[config.mk]
export PLATFORM = asap7
export DESIGN_NAME = kpn_add_process
export DESIGN_NICKNAME = d
export VERILOG_FILES = /design/src/rtl/kpn_add_process.sv
export SDC_FILE = /design/constraint.sdc
export NUM_CORES = 1
export LEC_CHECK = 0
export CORE_MARGIN = 1.2
export CORE_UTILIZATION = 50
export CORNER = TC
export CTS_BUF_LIST = BUFx16f_ASAP7_75t_R
export CTS_CLUSTER_SIZE = 30
export DETAILED_ROUTE_END_ITERATION = 10
export DONT_BUFFER_PORTS = 1
export PLACE_DENSITY = 0.71
export SKIP_LAST_GASP = 1
export SLEW_MARGIN = 20
export SYNTH_ARGS = -nofsm -noshare
export SYNTH_HDL_FRONTEND = slang
export SYNTH_SLANG_ARGS = --single-unit
[constraint.sdc]
# times in ps, capacitances in fF
create_clock -name clk -period 934 [get_ports clk]
set_input_delay 280.2 -clock clk [delete_from_list [all_inputs] [get_ports clk]]
set_output_delay 280.2 -clock clk [all_outputs]
set_load 0.5 [all_outputs]
[src/rtl/kpn_add_process.sv]
// kpn_add_process: Kahn process node, pops one token from A then B, pushes their sum
// Ports: clk; rst_n (async, active low); a_data/a_empty/a_rd and b_data/b_empty/b_rd are
// show-ahead FIFO read sides; out_data/out_full/out_wr is the output FIFO write side;
// fire_count counts pushed results (wraps); ovf_sticky latches any signed overflow.
module kpn_add_process #(
   parameter int BITS_NUMBER = 16,
   parameter int SATURATE    = 0,
   parameter int COUNT_WIDTH = 16
) (
   input  logic                   clk,
   input  logic                   rst_n,
   input  logic [BITS_NUMBER-1:0] a_data,
   input  logic                   a_empty,
   output logic                   a_rd,
   input  logic [BITS_NUMBER-1:0] b_data,
   input  logic                   b_empty,
   output logic                   b_rd,
   output logic [BITS_NUMBER-1:0] out_data,
   input  logic                   out_full,
   output logic                   out_wr,
   output logic [COUNT_WIDTH-1:0] fire_count,
   output logic                   ovf_sticky
);
   typedef enum logic [1:0] {RD_A, RD_B, CALC, WR} state_t;
   state_t state, state_nxt;
   logic [BITS_NUMBER-1:0] reg_a, reg_b, res;
   logic [BITS_NUMBER:0] sum;
   logic ovf;
   always_comb begin
      sum = {reg_a[BITS_NUMBER-1], reg_a} + {reg_b[BITS_NUMBER-1], reg_b};
      ovf = sum[BITS_NUMBER] ^ sum[BITS_NUMBER-1];
      // on overflow the extended sign bit gives the true sign: clamp towards it
      res = (SATURATE != 0 && ovf) ? {sum[BITS_NUMBER], {(BITS_NUMBER-1){~sum[BITS_NUMBER]}}}
                                   : sum[BITS_NUMBER-1:0];
      a_rd = rst_n && state == RD_A && !a_empty;
      b_rd = rst_n && state == RD_B && !b_empty;
      out_wr = rst_n && state == WR && !out_full;
      // states are encoded in firing order, so WR + 1 wraps back to RD_A
      state_nxt = (a_rd || b_rd || out_wr || state == CALC) ? state_t'(state + 2'd1) : state;
   end
   always_ff @(posedge clk or negedge rst_n)
      if (!rst_n) begin
         state <= RD_A;
         reg_a <= '0;
         reg_b <= '0;
         out_data <= '0;
         fire_count <= '0;
         ovf_sticky <= 1'b0;
      end else begin
         state <= state_nxt;
         if (a_rd) reg_a <= a_data;
         if (b_rd) reg_b <= b_data;
         if (state == CALC) begin
            out_data <= res;
            ovf_sticky <= ovf_sticky | ovf;
         end
         if (out_wr) fire_count <= fire_count + 1'b1;
      end
endmodule
==> impl_metrics.toml, run 1 <==
[setup_path]
crit_family = "buffers and inverters"
worstPathCellList = "AND4x1, BUFx3"
critPathKind = "in -> out"
slowest_stage = "BUFx3"
path_buf_inv = 1
crit_fanout = 70
start_kind = "input port"
cpPeakStageDelay_ps = 50
critPathRequiredTime_ps = 654
end_kind = "primary output"
worstPathArrival_ps = 411

[sta]
max_freq_mhz = 1450
finalClockSkew_ps = 4.14
min_period_ps = 691
relSlewSlack_pct = 59.1
setup_tns_ps = 0
hold_viol_final = 0
finalSetupViolations = 0
hold_slack_ps = 67.0
final_max_slew_viol_count = 0
min_period_over_period_pct = 74.0
rsz0062_at_grt = "false"
worst_pin_slew_ps = 131

[route]
drt-initial-drc-count = 95
vias = 3336
route.detailed.drc = 0
wl_per_cell_um = 1.87
drt-total-wl_um = 961
via_per_inst = 6.50
drtAntennaViolNets = 0
dr.pass1.iters = 4

[die]
ios = 73
coreArea_sq_um = 106
fp.dieArea_sq_um = 165
die_h_um = 12.9
rows = 38
start_util_pct = 51.4
dieWidth_um = 12.9

[grt]
overflow = 0
grt_pass1_vias = 3126
grt_use_total_pct = 7.31
grt_max_degree = 71
grt_pass1_wl_um = 1530

[cells_and_area]
num_antenna_cells = 0
nNetsFinal = 470
area_delta_synth_final_pct = 14.2
regArea_sq_um = 25.4
most-common-layout-cells = "DFFASRHQNx1, TIEHIx1, AO21x1"
layout-drive-gt1-share_pct = 29.1
filler_cell_count = 544
multiInputGateArea_sq_um = 26.4

[logic_synthesis]
netlist.top_cell.by_area = "DFFASRHQNx1"
yosys-top-cells-area = "DFFASRHQNx1, AO21x1, XNOR2x2, NOR2x1, OA21x2"
syn_inst = 366
netlist.area_leader.share_pct = 46.4
synthFlopType = "DFFASRHQNx1"
ys_types = 30
synthesis.yosys.warnings = 1
ys_ff_latch = 67
yosysSeqAreaShare_pct = 46.4
synth_area_per_cell_sq_um = 0.149
async_flop_share_pct = 100
synth_area_sq_um = 54.7

[cts]
clkSinkCount = 67
cts_setup_buffers = 0
clock_path_buffers = 2
ctsResizeCount = 0
cts_max_level = 3
cts_made_buffers = 9
clk_pin_slew_ps = 10
ctsHoldBuffers = 0
tritoncts = "built"
cts_root_buf = "BUFx16f"
worstSkewPairLatency_ps = 48

[place]
hpwl_um = 721
port_buffers = 0
gp_congestion = 0.583

[pwr]
cellLeakagePower_nw = 39.8
p_per_area_nw_per_um2 = 9230
vdd_drop_max_uv = 3200

[run_status]
status = "finished clean"

[hold_path]
hp-class = "reg -> reg"

[run]
max_cap_viol_count = 0
[report_power, final]
group	internal, mW	leakage [nW]	switching, mW	total, mW
registers	0.138	11.9	0.0441	0.182
clock network	0.0689	5.19	0.0403	0.109
logic	0.168	22.7	0.117	0.285
total	0.375	39.8	0.201	0.576
[cell type report]
cell class | count | area share, %
inverters | 43 | 3.01
clock buffers | 9 | 4.62
tie cells | 67 | 4.69
well taps | 76 | 3.55
clock inverters | 7 | 0.864
flip-flops and latches | 67 | 40.7
repair buffers | 2 | 0.280
multi-input cells | 242 | 42.3
[flip-flops by register name, summed over array words and instances, names as in the netlist]
| signal | cells |
|---|---|
| fire_count | 16 |
| out_data | 16 |
| ovf_sticky | 1 |
| reg_a | 16 |
| reg_b | 16 |
| state | 2 |
[per-stage QoR]
step	area (sq um)	power (mW)	worst slack (ps)	utilization [%]	cells
finish	62.4	0.576	243	58.7	513
global route	62.4	0.598	238	58.7	513
global placement	59.0	0.466	266	55.5	497
floorplan	57.6	0.445	279	-	432
CTS	62.4	0.579	264	58.7	513
detailed placement	59.0	0.470	263	55.5	497
[cells in the mapped netlist (all sizes together), types with 3 or more instances]
master,n
DFFASRHQN,67
AO21,50
INV,43
NOR2,33
XNOR2,27
OA21,21
OR2,16
MAJ,15
AND2,13
BUF,13
XOR2,13
NAND2,11
OR3,11
OAI21,7
AND3,4
AND4,4
OR4,4
OR5,3
[worst paths after layout]
| path | start | endpoint | slack [ps] | depth (start not counted) |
|---|---|---|---|---|
| max in group asynchronous | rst_n | fire_count[8] | 690 | 0 |
| worst max-delay path | rst_n | a_rd | 243 | 2 |
| min in group asynchronous | rst_n | out_data[8] | 210 | 0 |
| worst min-delay path | out_data[13] | out_data[13] | 67 | 1 |
| worst min register to register | out_data[13] | out_data[13] | 67 | 1 |
| worst max register to register | state[0] | fire_count[15] | 541 | 6 |
[per-layer routing]
metal / track usage [%] / up-vias / wire, um
M2: 16.2 / 1830 / 358
M6: 0 / 0 / 0
M4: 4.12 / 48 / 116
M7: 0 / - / 0
M1: - / 1260 / -
M3: 13.0 / 198 / 434
M5: 3.05 / 0 / 51
[worst reg2reg max path: stages, from the launching register on]
cell,delay [ps]
DFFASRHQNx1,104
OR5x1,73
OR5x1,65
OR4x1,47
OR2x2,34
OR3x1,38
XNOR2x1,15
[cells by family (layout without fill, tap and decap cells)]
group / count (synthesis) / after routing / share of synthesized area (%)
AOI/OAI and AO/OA: 87 / 87 / 16.4
other: 1 / 67 / 0.0800
and+or+nand+nor: 99 / 99 / 16.2
buffers and inverters: 56 / 61 / 5.17
DFF: 67 / 67 / 46.4
xor gates and xnor gates: 40 / 40 / 11.8
adders and majority gates: 16 / 16 / 3.97
Note: power is estimated with default switching activity, not from simulation.
==> run 2, diff against run 1 <==
==> constraint.sdc (replaced) <==
# times in ps, capacitances in fF
create_clock -name clk -period 720 [get_ports clk]
set_input_delay 216 -clock clk [delete_from_list [all_inputs] [get_ports clk]]
set_output_delay 216 -clock clk [all_outputs]
set_load 0.5 [all_outputs]
==> run 2 against run 1 <==
- flip-flop and latch count unchanged
- largest power group unchanged
- sequential power up 29%
- largest cell class unchanged
- critical path type unchanged
- global-route usage is 0.062 points higher
- count of clock-buffer cells in the layout unchanged
- critical endpoint is now out_wr
- worst hold slack got worse by 1.4 ps
- clock skew down 0.29 ps
- via count down 1.4%
- combinational power up 29%
- power is 29% higher
==> impl_metrics.toml, run 2 (synthesized netlist as in run 1, its figures left out) <==
[setup_path]
crit_fanout = 70
critPathKind = "in -> out"
crit_family = "simple AND/OR/NAND/NOR gates"
start_kind = "input port"
cpPeakStageDelay_ps = 50
end_kind = "primary output"
path_common_cell = "INVx1"
critPathRequiredTime_ps = 504
worstPathArrival_ps = 316
slowest_stage = "OR4x1"
path_buf_inv = 2
worstPathCellList = "INVx1, OR4x1, INVx1"

[pwr]
clkPwrFrac_pct = 18.6
power.share.sequential_pct = 31.6
cellLeakagePower_nw = 39.7
internal_power_uw = 485
power_uw = 742
vdd_drop_max_uv = 3680
comb_power_share_pct = 49.8
swShare_pct = 34.6
p_per_area_nw_per_um2 = 11900
switching_power_uw = 257

[sta]
max_freq_mhz = 1880
rsz0062_at_grt = "false"
worst_pin_slew_ps = 131
relSlewSlack_pct = 59.0
min_period_over_period_pct = 73.9
hold_viol_final = 0
postLayoutSetupSlackWorst_ps = 188
setup_tns_ps = 0
finalSetupViolations = 0
final_max_slew_viol_count = 0
finalClockSkew_ps = 3.85
min_period_ps = 532

[hold_path]
hp-class = "reg -> reg"

[cells_and_area]
utilization_pct = 58.6
area_delta_synth_final_pct = 14.0
nNetsFinal = 470
num_antenna_cells = 0
layout-drive-gt1-share_pct = 28.8
filler_cell_count = 581
most-common-layout-cells = "DFFASRHQNx1, TIEHIx1, AO21x1"
final_cell_area_sq_um = 62.4

[grt]
grt_pass1_wl_um = 1520
overflow = 0
grt_pass1_vias = 3139
grt_use_total_pct = 7.37
grt_max_degree = 71

[place]
gp_congestion = 0.588
placed_area_sq_um = 59.0
port_buffers = 0
hpwl_um = 733
pre_cts_ws_ps = 199

[cts]
cts_setup_buffers = 0
clk_pin_slew_ps = 10
clkSinkCount = 67
cts_made_buffers = 9
ctsResizeCount = 0
worstSkewPairLatency_ps = 48
clock_path_buffers = 2
cts_root_buf = "BUFx16f"
ctsHoldBuffers = 0
cts_max_level = 3
tritoncts = "built"

[route]
dr.pass1.iters = 3
wl_per_cell_um = 1.87
route.detailed.drc = 0
drt-total-wl_um = 957
drt-initial-drc-count = 72
via_per_inst = 6.41
drtAntennaViolNets = 0
vias = 3289

[run]
max_cap_viol_count = 0

[run_status]
status = "finished clean"

[die]
fp.dieArea_sq_um = 165
dieWidth_um = 12.9
rows = 38
die_h_um = 12.9
coreArea_sq_um = 106
ios = 73
start_util_pct = 51.4
## run 2: routing by layer
metal / global-route usage (%) / vias up / routed length [um]
M1: - / 1261 / -
M2: 15.9 / 1783 / 354
M3: 13.1 / 188 / 413
M4: 3.95 / 55 / 119
M5: 3.75 / 2 / 70
M6: 0 / 0 / 0
M7: 0 / - / 0
## run 2: final cells by class
class / count / area, sq um / share of cell area [%]
Sequential cell: 67 / 25.4 / 40.7
Multi-Input combinational cell: 242 / 26.4 / 42.4
Timing Repair Buffer: 2 / 0.175 / 0.281
Tie cell: 67 / 2.93 / 4.70
Inverter: 43 / 1.88 / 3.02
Tap cell: 76 / 2.22 / 3.55
Clock buffer: 9 / 2.89 / 4.63
Clock inverter: 7 / 0.467 / 0.748
## run 2: stage by stage
step	instances	hold slack, ps
6_report	513	65.7
5_1_grt	513	70.7
4_1_cts	513	66.9
3_5_place_dp	497	67.1
3_3_place_gp	497	67.4
2_1_floorplan	432	62.6
## run 2: final timing paths
kind	from	endpoint	slack, ps	depth (start not counted)
max in group asynchronous	rst_n	reg_b[2]	548	0
worst min register to register	out_data[13]	out_data[13]	66	1
worst max-delay path	rst_n	out_wr	188	3
worst min-delay path	out_data[13]	out_data[13]	66	1
worst max register to register	state[0]	fire_count[15]	327	6
min in group asynchronous	rst_n	out_data[7]	147	0
## run 2: worst register-to-register path, stage by stage (launching register included)
cell,delay [ps]
DFFASRHQNx1,103
OR5x1,72
OR5x1,64
OR4x1,46
OR2x2,34
OR3x1,39
XNOR2x1,15
## run 2: power by group through the flow
| stage | logic (mW) | registers [mW] | clock network [mW] |
|---|---|---|---|
| 2_1_floorplan | 0.352 | 0.225 | 0 |
| 3_3_place_gp | 0.368 | 0.236 | 0 |
| 3_5_place_dp | 0.372 | 0.237 | 0 |
| 4_1_cts | 0.373 | 0.235 | 0.139 |
| 5_1_grt | 0.390 | 0.239 | 0.144 |
| 6_report | 0.369 | 0.235 | 0.138 |
==> run 3, diff against run 2 <==
--- a/config.mk
+++ b/config.mk
@@ -5,6 +5,7 @@
 export SDC_FILE = /design/constraint.sdc
 export NUM_CORES = 1
 export LEC_CHECK = 0
+export ABC_AREA = 1
 export CORE_MARGIN = 1.2
 export CORE_UTILIZATION = 50
 export CORNER = TC
==> constraint.sdc (replaced) <==
# times in ps, capacitances in fF
create_clock -name clk -period 500 [get_ports clk]
set_input_delay 150 -clock clk [delete_from_list [all_inputs] [get_ports clk]]
set_output_delay 150 -clock clk [all_outputs]
set_load 0.5 [all_outputs]
==> run 3 against run 2 <==
- clock skew rose by 0.57 ps
- critical endpoint is now b_rd
- largest cell class unchanged
- die area increased by 9.0%
- critical path type unchanged
- area after synthesis is 11% higher
- worst hold slack got worse by 9.8 ps
- power rose by 51%
==> impl_metrics.toml, run 3 <==
[run_status]
status = "finished clean"

[place]
port_buffers = 0
hpwl_um = 861
gp_congestion = 0.550

[logic_synthesis]
synth_comb_area_leader = "simple AND/OR/NAND/NOR gates"
syn_inst = 435
synthAdderAreaFrac_pct = 0.552
ys_types = 38
async_flop_share_pct = 100
yosysSeqAreaShare_pct = 41.8
synth-simple-area-share_pct = 24.2
synth_area_per_cell_sq_um = 0.140
netlist.area_leader.share_pct = 41.8
synth_common_cells = "INVx1, DFFASRHQNx1, NOR2x1"
ys_ff_latch = 67
synthFlopType = "DFFASRHQNx1"
yosysMostFrequentCell = "INVx1"
synth-compound-area-share_pct = 16.2
synth_xor_area_share_pct = 9.96
synth_area_sq_um = 60.8
netlist.top_cell.by_area = "DFFASRHQNx1"
yosys-top-cells-area = "DFFASRHQNx1, NOR2x1, AO21x1, XOR2x2, INVx1"
synthesis.yosys.warnings = 1

[cts]
worstSkewPairLatency_ps = 48
clkSinkCount = 67
cts_root_buf = "BUFx16f"
ctsResizeCount = 0
clock_path_buffers = 2
ctsHoldBuffers = 0
cts_made_buffers = 9
cts_max_level = 3
clk_pin_slew_ps = 10
tritoncts = "built"
cts_setup_buffers = 0

[die]
start_util_pct = 51.3
dieWidth_um = 13.4
rows = 40
coreArea_sq_um = 118
fp.dieArea_sq_um = 180
die_h_um = 13.4
ios = 73

[cells_and_area]
mostFrequentLayoutCell = "INVx1"
layout-drive-gt1-share_pct = 22.0
utilization_pct = 58.5
most-common-layout-cells = "INVx1, DFFASRHQNx1, TIEHIx1"
nNetsFinal = 546
area_delta_synth_final_pct = 14.0
num_antenna_cells = 0

[sta]
hold_viol_final = 0
hold_slack_ps = 55.9
relSlewSlack_pct = 72.0
rsz0062_at_grt = "false"
min_period_over_period_pct = 82.9
setup_tns_ps = 0
final_max_slew_viol_count = 0
worst_pin_slew_ps = 89.5
max_freq_mhz = 2410
min_period_ps = 415
finalSetupViolations = 0
finalClockSkew_ps = 4.42

[pwr]
vdd_drop_max_uv = 6630
power_mw = 1.12
cellLeakagePower_nw = 44.9
p_per_area_nw_per_um2 = 16200

[grt]
grt_pass1_wl_um = 1760
grt_use_total_pct = 7.66
grt_pass1_vias = 3479
grt_max_degree = 71
overflow = 0

[setup_path]
start_kind = "input port"
critPathKind = "in -> out"
cp_num_cells = 4
rr_worst_depth = 10
crit_family = "simple AND/OR/NAND/NOR gates"
slowest_stage = "OR3x2"
worstPathArrival_ps = 265
path_buf_inv = 2
crit_fanout = 70
end_kind = "primary output"
cpPeakStageDelay_ps = 47
critPathRequiredTime_ps = 350
worstPathCellList = "AND2x2, INVx1, OR3x2, INVx3"

[route]
vias = 3664
route.detailed.drc = 0
dr.pass1.iters = 3
drt-total-wl_um = 1080
drt-initial-drc-count = 114
via_per_inst = 6.18
drtAntennaViolNets = 0
wl_per_cell_um = 1.82

[hold_path]
hp-class = "reg -> reg"
whs_path_depth = 1

[run]
max_cap_viol_count = 0
[run 3: changes by cell type after synthesis, moves of 15 or more]
cell / delta
AOI21x1: +21
XNOR2x2: -24
AND2x2: +15
NOR2x1: +28
OR2x2: -15
OA21x2: -18
INVx1: +25
[run 3: final cells by class]
cell class | instances | area (sq um)
Clock buffer | 9 | 2.89
Clock inverter | 7 | 0.729
Fill cell | 641 | 49.1
Inverter | 80 | 3.72
Multi-Input combinational cell | 279 | 30.9
Sequential cell | 67 | 25.4
Tap cell | 80 | 2.33
Tie cell | 67 | 2.93
Timing Repair Buffer | 4 | 0.350
[run 3: where the power goes]
group          internal (mW)  switching [mW]
combinational          0.284           0.313
clock                  0.128          0.0753
sequential             0.248          0.0725
[run 3: kinds of logic after synthesis]
kind of cell    Yosys count
simple gates            143
compound gates           97
buf+inv                  88
flops                    67
xor+xnor                 37
fa+ha+maj                 2
other cells               1
[run 3: final timing paths]
path | start | end | slack [ps]
min in group asynchronous | rst_n | fire_count[4] | 80
max | rst_n | b_rd | 85
max in group asynchronous | rst_n | reg_b[14] | 397
max reg2reg | reg_b[0] | out_data[12] | 178
min | ovf_sticky | ovf_sticky | 56
min reg2reg | ovf_sticky | ovf_sticky | 56
[run 3: worst reg2reg max path: stages, from the launching register on]
cell and delay, ps:
DFFASRHQNx1 73, NOR2x2 26, FAx1 27, INVx1 20
NAND2x1 19, NAND2x1 16, NAND3x1 29, AOI21x1 26
AOI21x1 18, XOR2x2 31, OAI21x1 13
[run 3: per-layer routing]
layer	track usage [%]	vias to the layer above	wire (um)
M3	13.5	205	464
M6	0	0	0
M7	0	-	0
M2	18.1	2006	430
M4	3.16	49	114
M5	3.42	2	69
M1	-	1402	-
[run 3: stage by stage]
step | setup slack (ps) | cells | instance area (sq um)
after global placement | 96.4 | 577 | 65.6
after CTS | 94.1 | 593 | 69.2
after global routing | 82.0 | 593 | 69.2
after detailed placement | 95.8 | 577 | 65.6
final | 85.4 | 593 | 69.2
after floorplan | 73.0 | 501 | 63.6
